## config.mk

```make
export PLATFORM = ihp-sg13g2
export DESIGN_NAME = serial_logic_unit_flat
export DESIGN_NICKNAME = d
export VERILOG_FILES = /design/src/rtl/serial_logic_unit_if.sv /design/src/rtl/serial_logic_unit.sv /design/src/flat_wrapper.sv
export SDC_FILE = /design/constraint.sdc
export NUM_CORES = 1
export LEC_CHECK = 0
export BUFFER_PORTS_ARGS = -buffer_cell sg13g2_buf_2
export CAP_MARGIN = 5
export CORE_UTILIZATION = 30
export DETAILED_ROUTE_END_ITERATION = 16
export HOLD_SLACK_MARGIN = 0.1
export SYNTH_ARGS = -nofsm -noshare
export SYNTH_HDL_FRONTEND = slang
export SYNTH_SLANG_ARGS = --single-unit
```

## constraint.sdc

```tcl
create_clock -name clk -period 1 [get_ports clk]
set_clock_uncertainty 0.1 [all_clocks]
set_input_delay 0.2 -clock clk [delete_from_list [all_inputs] [get_ports clk]]
set_output_delay 0.2 -clock clk [all_outputs]
set_load 0.1 [all_outputs]
```

## src/rtl/serial_logic_unit_if.sv

```systemverilog
// Handshake and result bundle for serial_logic_unit: operand/opcode request side
// plus the serial bit stream and parallel result side.
interface serial_logic_unit_if #(
    parameter int N = 8
) ();
    localparam int CW = $clog2(N);

    logic          start;
    logic [N-1:0]  a;
    logic [N-1:0]  b;
    logic [1:0]    op;
    logic          busy;
    logic          bit_valid;
    logic          bit_out;
    logic [CW-1:0] bit_idx;
    logic [N-1:0]  out;
    logic          done;

    modport master (
        output start, a, b, op,
        input  busy, bit_valid, bit_out, bit_idx, out, done
    );

    modport slave (
        input  start, a, b, op,
        output busy, bit_valid, bit_out, bit_idx, out, done
    );
endinterface

```

## src/rtl/serial_logic_unit.sv

```systemverilog
// Bit-serial bitwise logic unit: captures two N-bit operands and an opcode, then
// evaluates one result bit per clock LSB first, streaming it and assembling a word.
module serial_logic_unit #(
    parameter int N   = 8,
    parameter int OPW = 2
) (
    input  logic              clk,
    input  logic              rst_n,
    serial_logic_unit_if.slave bus
);
    localparam int CW = $clog2(N);
    localparam logic [CW-1:0] LAST_IDX = CW'(N - 1);

    typedef enum logic [1:0] {
        IDLE = 2'd0,
        RUN  = 2'd1,
        DONE = 2'd2
    } state_t;

    state_t         state_r;
    logic [N-1:0]   a_sh_r;
    logic [N-1:0]   b_sh_r;
    logic [OPW-1:0] op_r;
    logic [CW-1:0]  cnt_r;
    logic [N-1:0]   out_r;
    logic           busy_r;
    logic           bit_valid_r;
    logic           done_r;
    logic           bit_s;

    // One result bit for the given opcode; NAND is the inverted AND.
    function automatic logic op_eval(input logic [OPW-1:0] opc, input logic x, input logic y);
        logic r;
        case (opc)
            2'b00:   r = x & y;
            2'b01:   r = x | y;
            2'b10:   r = x ^ y;
            2'b11:   r = ~(x & y);
            default: r = 1'b0;
        endcase
        return r;
    endfunction

    // Serial bit is presented only while the word is being evaluated.
    always_comb begin
        bit_s = 1'b0;
        if (bit_valid_r) begin
            bit_s = op_eval(op_r, a_sh_r[0], b_sh_r[0]);
        end else begin
            bit_s = 1'b0;
        end
    end

    // Control FSM with operand shifters, bit counter and result assembly.
    always_ff @(posedge clk or negedge rst_n) begin
        if (!rst_n) begin
            state_r     <= IDLE;
            a_sh_r      <= '0;
            b_sh_r      <= '0;
            op_r        <= '0;
            cnt_r       <= '0;
            out_r       <= '0;
            busy_r      <= 1'b0;
            bit_valid_r <= 1'b0;
            done_r      <= 1'b0;
        end else begin
            case (state_r)
                IDLE, DONE: begin
                    done_r <= 1'b0;
                    cnt_r  <= '0;
                    if (bus.start) begin
                        a_sh_r      <= bus.a;
                        b_sh_r      <= bus.b;
                        op_r        <= bus.op;
                        out_r       <= '0;
                        busy_r      <= 1'b1;
                        bit_valid_r <= 1'b1;
                        state_r     <= RUN;
                    end else begin
                        busy_r      <= 1'b0;
                        bit_valid_r <= 1'b0;
                        state_r     <= IDLE;
                    end
                end
                RUN: begin
                    out_r[cnt_r] <= bit_s;
                    a_sh_r       <= {1'b0, a_sh_r[N-1:1]};
                    b_sh_r       <= {1'b0, b_sh_r[N-1:1]};
                    if (cnt_r == LAST_IDX) begin
                        // Counter returns to zero so bit_idx reads 0 outside RUN.
                        cnt_r       <= '0;
                        busy_r      <= 1'b0;
                        bit_valid_r <= 1'b0;
                        done_r      <= 1'b1;
                        state_r     <= DONE;
                    end else begin
                        cnt_r   <= cnt_r + CW'(1);
                        state_r <= RUN;
                    end
                end
                default: begin
                    state_r     <= IDLE;
                    cnt_r       <= '0;
                    busy_r      <= 1'b0;
                    bit_valid_r <= 1'b0;
                    done_r      <= 1'b0;
                end
            endcase
        end
    end

    assign bus.busy      = busy_r;
    assign bus.bit_valid = bit_valid_r;
    assign bus.bit_out   = bit_s;
    assign bus.bit_idx   = cnt_r;
    assign bus.out       = out_r;
    assign bus.done      = done_r;
endmodule

```

## src/flat_wrapper.sv

```systemverilog
// flat-port wrapper written by rule: the top's interface ports become plain ports
module serial_logic_unit_flat 
#(
    parameter int N   = 8,
    parameter int OPW = 2
)
  (clk, rst_n, bus_start, bus_a, bus_b, bus_op, bus_busy, bus_bit_valid, bus_bit_out, bus_bit_idx, bus_out, bus_done);
  serial_logic_unit_if #(.N(N)) bus_i ();
  input  logic clk;
  input  logic rst_n;
  input wire logic [$bits(bus_i.start)-1:0] bus_start;
  input wire logic [$bits(bus_i.a)-1:0] bus_a;
  input wire logic [$bits(bus_i.b)-1:0] bus_b;
  input wire logic [$bits(bus_i.op)-1:0] bus_op;
  output wire logic [$bits(bus_i.busy)-1:0] bus_busy;
  output wire logic [$bits(bus_i.bit_valid)-1:0] bus_bit_valid;
  output wire logic [$bits(bus_i.bit_out)-1:0] bus_bit_out;
  output wire logic [$bits(bus_i.bit_idx)-1:0] bus_bit_idx;
  output wire logic [$bits(bus_i.out)-1:0] bus_out;
  output wire logic [$bits(bus_i.done)-1:0] bus_done;
  assign bus_i.start = bus_start;
  assign bus_i.a = bus_a;
  assign bus_i.b = bus_b;
  assign bus_i.op = bus_op;
  assign bus_busy = bus_i.busy;
  assign bus_bit_valid = bus_i.bit_valid;
  assign bus_bit_out = bus_i.bit_out;
  assign bus_bit_idx = bus_i.bit_idx;
  assign bus_out = bus_i.out;
  assign bus_done = bus_i.done;
  serial_logic_unit #(.N(N), .OPW(OPW)) u_core (.clk(clk), .rst_n(rst_n), .bus(bus_i));
endmodule
```

* Word-level counts from Yosys, hierarchy flattened *
Index checks and enable logic that the tools add are counted.

storage, ports and cells
  flip-flop bits (word level) = 33
  input port bits = 21

cells by class
  add/sub/neg operators = 1
  order comparisons = 2
  equal/unequal tests = 8
  mux-type cells = 21
  bitwise gates (word level) = 4
  reduce and logical (&&, ||, !) cells = 7

operators with widths
  operator               count
  $pmux W8 S2            3
  $mux W8                3
  $bwmux W8              1
  $mux W1                7
  $eq A2 B2 Y1 const B   3
  $mux W3                2
  $eq A2 B1 Y1 const B   2
  $logic_not A2 Y1       2
  $lt A3 B4 Y1 const B   1
  $pmux W1 S4            1
  $pmux W2 S2            1
  $reduce_and A2 Y1      2
  $add A3 B1 Y3 const B  1
  $demux W1 S3           1
  $eq A3 B3 Y1 const B   1
  $ge A3 B1 Y1 const B   1
  $mux W2                1
  $ne A2 B1 Y1 const B   1
  $ne A2 B2 Y1 const B   1
  $pmux W1 S2            1
  $reduce_bool A2 Y1     1
  $reduce_or A2 Y1       1
  $and A1 B1 Y1          1
  $logic_and A1 B1 Y1    1
  other kinds (3)        3

* Logic depth before layout (Yosys ltp) *
Gate-level depths: netlist (run 1).

  word-level depth = 6
  mapped depth = 5

* Worst setup path before layout (run 1) *
OpenSTA, ideal clock, no wires.

  path kind = register -> register
  start point = reg u_core.bus.busy (netlist name)
  end point = reg u_core.out_r[6] (netlist: u_core.bus.out[6])
  setup time = 0.123 ns
  arrival time = 1.422 ns
  data required time = 0.777 ns
  setup slack = -0.645 ns
  stages on the path, launching flop included = 4
  buffers on the path = 0
  clock period less this slack = 1.645 ns
  cells stage by stage = dfrbpq_1 -> inv_1 -> nor3_2 -> mux2_1

RTL lines
  item                            RTL line                 text
  end signal: indexed assignment  serial_logic_unit.sv:86  out_r[cnt_r] <= bit_s;
  end: declaration                serial_logic_unit.sv:25  logic [N-1:0] out_r;

* Worst setup path after layout (run 1) *
  start point = reg u_core.op_r[1]
  end point = out bus_bit_out

on the way
  longest elaborated chain between the ends = 3

RTL lines
  item                                  RTL line                 text
  start: declaration                    serial_logic_unit.sv:23  logic [OPW-1:0] op_r;
  start signal: assignment              serial_logic_unit.sv:74  op_r <= bus.op;
  $eq A2 B2 Y1 (tied with other cells)  serial_logic_unit.sv:34  case (opc)
  $pmux W1 S4 (*)                       serial_logic_unit.sv:34
  $mux W1 (*)                           serial_logic_unit.sv:47  if (bit_valid_r) begin
  end: declaration                      flat_wrapper.sv:17       output wire logic [$bits(bus_i.bit_out)-1:0] bus_bit_out;

Every way passes the cells marked *; elsewhere a longest branch is shown, timed or not.

==> results.txt, run 1 <==
Result of the run: finished with violations
Maximum ir drop on the vdd rail: 7.69 mV
Worst endpoint data arrival time: 0.91 ns
Placed wire-length estimate: 4000 um
Violated checks: negative setup slack
Number of H-tree branching levels: 3
Clock network latency to the later pin of the worst-skew pair: 0.22 ns
Length of routed Metal3 wiring: 2180 um
Via count: 1,271
First-pass DRT Iterations: 4
Setup tns final: -0.214 ns
FF-to-FF setup slack: 0.01 ns
Total Die Area: 17,500 sq um
Number of nets still failing antenna checks after routing: 0
Fillcell total: 582
Final critical-path required period: 1.21 ns
Tapcell Cnt: 0
Transition time at the pin with the least slew margin: 0.223 ns
Worst hold path class: in2async
Critical path data required time: 0.70 ns
Final number of hold-violating endpoints: 0
Unrepaired setup endpoints after global routing: true
Critical path start-end classification: reg2out
Horizontal die dimension: 132 um
Clk slew on worst S/H paths: 0.04 ns
Post-synthesis sequential element count: 33
Share of the yosys chip area belonging to registers: 56.9%
Final estimated routing congestion in global placement: 0.479
Place WS: -0.0920 ns
Area post-placement: 3350 sq um
Die Ht: 132 um
Max-cap violations: 0
Setup ws final: -0.214 ns
Period Utilization, post-route: 121%
Kind of end point of the critical path: output port
Number of max-fanout violations in the final report: 0
Reg-to-reg startpoint: u_core.state_r[0]$_DFF_PN0_
Max Transition Viols Final: 0
Max FO, Critical Path: 4
Largest buffer count on any clock path: 2
Average detailed-routed wire length per instance: 23.0 um
CTS buffer count: 9
Wire length of the first global-routing pass: 8320 um
Initial Utilization: 31.0%
Post-Synthesis Net Count: 177
Summed instance area of the synthesized netlist: 2840 sq um
Number of sinks handled by clock tree synthesis: 33
TritonCTS clock tree: built
Fraction of layout cells with a size suffix above 1: 37.1%
Port-buffer cells: 35
Cell area power density: 1500 nW/um^2
Post-Syn Instances: 156
Slew margin rel.: 91.1%
Maximum achievable frequency: 824 MHz
Number of nets in the finished design: 248
Fraction of the core area covered by cells at the end of the flow: 41.0%
Core area: 9160 sq um
Final-report setup violation count: 1
Final Instance Area: 3760 sq um
Overflow after GRT: 0
Inserted Diodes: 0
Vias in the first global route: 1,395
Number of antenna violations at the first check in global routing: 0
Vias/cell: 5.48
Overall Global Routing Usage: 4.35%
Post-synthesis average cell area: 18.2 sq um
Largest net degree at the start of global routing: 9
Cell variety after synth: 27
Area overhead of the layout relative to synthesis: 32.2%
Yosys warnings: 1
Root Buffer Master: buf_4
Reg2Reg Capture Point: u_core.bus.out[7]$_DFFE_PN0P_
Wire length on Metal2: 3100 um
Topmost layer with routed signal wires: Metal4
Wire length after detailed routing: 5350 um
Leakage Power: 359 nW
Number of remaining DRC errors: 0
Violation count after the first detailed-route iteration: 66
R2r worst-path depth: 4
Metal4 WL: 65 um
I/O pin count: 36
CP Launch Type: flop
Standard-cell rows: 25
## state kept, by name, summed over array words and instances (netlist names)
signal / cells
u_core.bus.out: 8
u_core.a_sh_r: 8
u_core.bus.busy: 1
u_core.op_r: 2
u_core.b_sh_r: 8
u_core.bus.done: 1
u_core.state_r: 2
u_core.bus.bit_idx: 3
## worst max path at each step
stage	start	end	slack (ns)	depth (start not counted)
final	u_core.op_r[1]$_DFFE_PN0P_	bus_bit_out	-0.21	5
after global placement	u_core.b_sh_r[0]$_DFFE_PN0P_	bus_bit_out	-0.006	5
after CTS	u_core.op_r[1]$_DFFE_PN0P_	bus_bit_out	-0.22	5
after floorplan	u_core.bus.busy$_DFFE_PN0P_	u_core.bus.out[6]$_DFFE_PN0P_	-0.44	3
after detailed placement	u_core.state_r[0]$_DFF_PN0_	u_core.b_sh_r[4]$_DFFE_PN0P_	-0.09	6
after global routing	u_core.op_r[1]$_DFFE_PN0P_	bus_bit_out	-0.26	5
## cell usage in the layout, fill, tap and decap left out, drive strengths merged, types with 3 or more instances in the layout
cell type     n
nand2        17
nand3         4
dfrbpq       33
nand2b        4
and2         22
a21o          3
o21ai        15
inv          10
nor2          6
mux2         10
nor3          4
buf          76
a21oi        15
dlygate4sd3   4
## through the flow
stage,hold slack [ns],power (W),instances
2_1_floorplan,0.163,0.00418,156
3_3_place_gp,0.171,0.00469,206
3_5_place_dp,0.174,0.00474,208
4_1_cts,0.115,0.00550,231
5_1_grt,0.110,0.00592,232
6_report,0.123,0.00565,232
## power breakdown
group / internal [W] / switching (W) / total, W
Sequential: 0.00244 / 0.000221 / 0.00266
Combinational: 0.000906 / 0.00140 / 0.00231
Clock: 0.000350 / 0.000324 / 0.000674
## critical path, stage by stage, from the launching register on
cell and delay [ns]:
dfrbpq_2 0.20, or2_2 0.14, o21ai_1 0.11, nor3_2 0.06, buf_2 0.09, buf_16 0.09
## area by class of cell
type                            instances  area, sq um  share of cell area, %
Multi-Input combinational cell        109         1140                   30.3
Timing Repair Buffer                   71          804                   21.4
Clock buffer                            9          131                   3.47
Clock inverter                          7         38.1                   1.01
Sequential cell                        33         1630                   43.4
Inverter                                3         18.1                  0.483
## timing repair
action                     in CTS  in global routing
hold buffers                    4                  0
pin swaps                       2                  0
gates resized for setup        10                 23
setup endpoints to repair      17                 31
hold endpoints to repair        4                  0
setup buffers                   3                  1
## cells by family after synthesis
family / share of synthesized area [%]
XOR/XNOR: 1.02
multiplexers: 6.38
flip-flops: 56.9
AND/OR/NAND/NOR: 19.3
buffers and inverters: 4.72
AO/OA/AOI/OAI: 11.7
## cell usage after synthesis
cell | instances | share of area, %
and4_1 | 1 | 0.51
buf_4 | 2 | 1.0
nand2b_2 | 1 | 0.51
inv_1 | 3 | 0.57
a22oi_1 | 2 | 0.76
buf_1 | 4 | 1.0
nand2_1 | 16 | 4.1
mux2_1 | 10 | 6.4
o21ai_1 | 15 | 4.8
nor2b_2 | 1 | 0.45
and2_1 | 22 | 7.0
nor3_2 | 1 | 0.57
or2_2 | 1 | 0.38
buf_2 | 4 | 1.3
xnor2_1 | 1 | 0.51
dfrbpq_1 | 33 | 57
nand2_2 | 1 | 0.38
nand3_1 | 4 | 1.3
xor2_1 | 1 | 0.51
nor2_1 | 6 | 1.5
buf_8 | 1 | 0.83
nor3_1 | 3 | 0.96
nor4_1 | 1 | 0.38
nor2b_1 | 1 | 0.32
a21o_1 | 3 | 1.3
a21oi_1 | 15 | 4.8
nand2b_1 | 3 | 0.96
## routing by layer
layer	vias up	track usage [%]
Metal5	-	0
Metal4	0	0
Metal3	8	6.52
Metal2	565	11.5
Metal1	698	-
Power figures use the tool's default switching activity.
==> inputs of run 2 (changes only) <==
--- a/constraint.sdc
+++ b/constraint.sdc
@@ -4,2 +4,2 @@
 set_output_delay 0.2 -clock clk [all_outputs]
-set_load 0.1 [all_outputs]
+set_load 0.05 [all_outputs]
==> results.txt, run 2 (same netlist as run 1, synthesis figures left out) <==
Final-report setup violation count: 9
Most common cell after layout, fill and taps aside: buf_2
Internal power: 0.00360 W
Fraction of layout cells with a size suffix above 1: 33.2%
Max-cap violations: 0
Final number of hold-violating endpoints: 0
FF-to-FF setup slack: -0.02 ns
Critical path data required time: 0.70 ns
Inserted Diodes: 0
Maximum achievable frequency: 866 MHz
Core area: 9160 sq um
Transition time at the pin with the least slew margin: 0.216 ns
Final critical-path required period: 1.16 ns
Place WS: -0.0825 ns
Violation count after the first detailed-route iteration: 62
Reg-to-reg startpoint: u_core.op_r[1]$_DFFE_PN0P_
Via count: 1,209
Top Family by Delay on Critical Path: flip-flops
Vias in the first global route: 1,369
Tapcell Cnt: 0
Count of hold-fix buffers inserted at cts: 5
Length of routed Metal3 wiring: 2000 um
Wire length of the first global-routing pass: 8590 um
CP Launch Type: flop
Kind of end point of the critical path: output port
Total Die Area: 17,500 sq um
Number of H-tree branching levels: 3
Maximum ir drop on the vdd rail: 8.40 mV
Area overhead of the layout relative to synthesis: 30.7%
Count of cells along the worst hold path: 3
Max FO, Critical Path: 4
Clk slew on worst S/H paths: 0.04 ns
Port-buffer cells: 35
Unrepaired setup endpoints after global routing: true
Number of remaining DRC errors: 0
CTS buffer count: 9
Placed wire-length estimate: 3990 um
Wire length on Metal2: 3260 um
Leakage Power: 361 nW
Startpoint of the worst hold path: bus_start
Worst hold path class: in2reg
Metal4 WL: 7 um
Setup tns final: -0.270 ns
Most used cells in the layout excluding fill and tap cells: buf_2 (40), dfrbpq_1 (25), and2_1 (22), nand2_1 (16), o21ai_1 (15)
Largest buffer count on any clock path: 2
Largest net degree at the start of global routing: 9
Switching fraction of total power: 29.4%
Reg2Reg Capture Point: u_core.bus.out[2]$_DFFE_PN0P_
Cell count along the critical path: 4
Overflow after GRT: 0
Worst stage delay on the critical path: 0.20 ns
Average detailed-routed wire length per instance: 22.7 um
Final estimated routing congestion in global placement: 0.462
Fillcell total: 589
Number of nets still failing antenna checks after routing: 0
Final Instance Area: 3720 sq um
Wire length after detailed routing: 5270 um
Horizontal die dimension: 132 um
Number of antenna violations at the first check in global routing: 0
Max Transition Viols Final: 0
Worst slack on hold paths: 0.0945 ns
Period Utilization, post-route: 116%
I/O pin count: 36
Part of the power in the clock network: 13.3%
Critical path start-end classification: reg2out
Number of max-fanout violations in the final report: 0
Hold Path Sink: u_core.bus.busy$_DFFE_PN0P_
R2r worst-path depth: 6
Overall Global Routing Usage: 4.48%
Slew margin rel.: 91.4%
Buf/Inv on CP: 1
Root Buffer Master: buf_4
Vias/cell: 5.21
Number of sinks handled by clock tree synthesis: 33
TritonCTS clock tree: built
Net Switching: 0.00150 W
Cell area power density: 1370 nW/um^2
Sequential share of power: 51.7%
First-pass DRT Iterations: 4
Clock network latency to the later pin of the worst-skew pair: 0.22 ns
Die Ht: 132 um
Setup ws final: -0.155 ns
Chain of cells forming the critical path: a21o_1 > a21oi_2 > nor3_2 > buf_8
Number of nets in the finished design: 248
Total power after layout: 0.00510 W
Worst endpoint data arrival time: 0.86 ns
Standard-cell rows: 25
Initial Utilization: 31.0%
Violated checks: negative setup slack
Result of the run: finished with violations
Area post-placement: 3290 sq um
Combinational Power Share: 35.0%
Cell at the slowest stage of the critical path: dfrbpq_2
==> run 2: per-stage QoR <==
stage	instances	util [%]
after CTS	228	39.5
final	232	40.6
after global placement	205	35.9
after detailed placement	205	35.9
after global routing	232	40.6
after floorplan	156	-
==> run 2: worst max path at each step <==
| stage | from | end |
|---|---|---|
| floorplan | u_core.op_r[1]$_DFFE_PN0P_ | u_core.bus.out[6]$_DFFE_PN0P_ |
| global placement | bus_start | u_core.b_sh_r[3]$_DFFE_PN0P_ |
| detailed placement | bus_start | u_core.b_sh_r[5]$_DFFE_PN0P_ |
| CTS | u_core.op_r[1]$_DFFE_PN0P_ | bus_bit_out |
| global route | u_core.op_r[1]$_DFFE_PN0P_ | bus_bit_out |
| finish | u_core.op_r[1]$_DFFE_PN0P_ | bus_bit_out |
==> run 2: power by group through the flow <==
| stage | Sequential [W] | Clock (W) | Combinational [W] |
|---|---|---|---|
| after floorplan | 0.00288 | 0 | 0.000898 |
| after global placement | 0.00264 | 0 | 0.00154 |
| after detailed placement | 0.00265 | 0 | 0.00157 |
| after CTS | 0.00264 | 0.000701 | 0.00167 |
| after global routing | 0.00267 | 0.000766 | 0.00196 |
| final | 0.00264 | 0.000676 | 0.00179 |
==> run 2: metal layers <==
layer | part of all wire, % | up-vias | track usage (%)
Metal4 | 0.13 | 0 | 0
Metal1 | - | 696 | -
Metal3 | 38 | 2 | 6.14
Metal5 | 0 | - | 0
Metal2 | 62 | 511 | 12.6
==> run 2: timing repair <==
action / CTS / global route
setup buffers: 2 / 4
endpoints found under the hold margin: 6 / 1
pin swaps: 2 / 2
gates resized for setup: 16 / 14
endpoints found under the setup margin: 20 / 24
cloned: 0 / 0
==> run 2: layout make-up <==
type	instances	area, sq um	share of cell area (%)
timing repair buffer	71	793	21.3
clock inverter	7	38.1	1.03
sequential	33	1630	43.9
inverter	3	16.3	0.439
multi-input combinational	109	1110	29.8
clock buffer	9	131	3.52
==> run 2: worst min-delay path, delay by kind of cell <==
family        cells  cell delay [ns]
buf+inv           1             0.07
simple gates      2             0.11
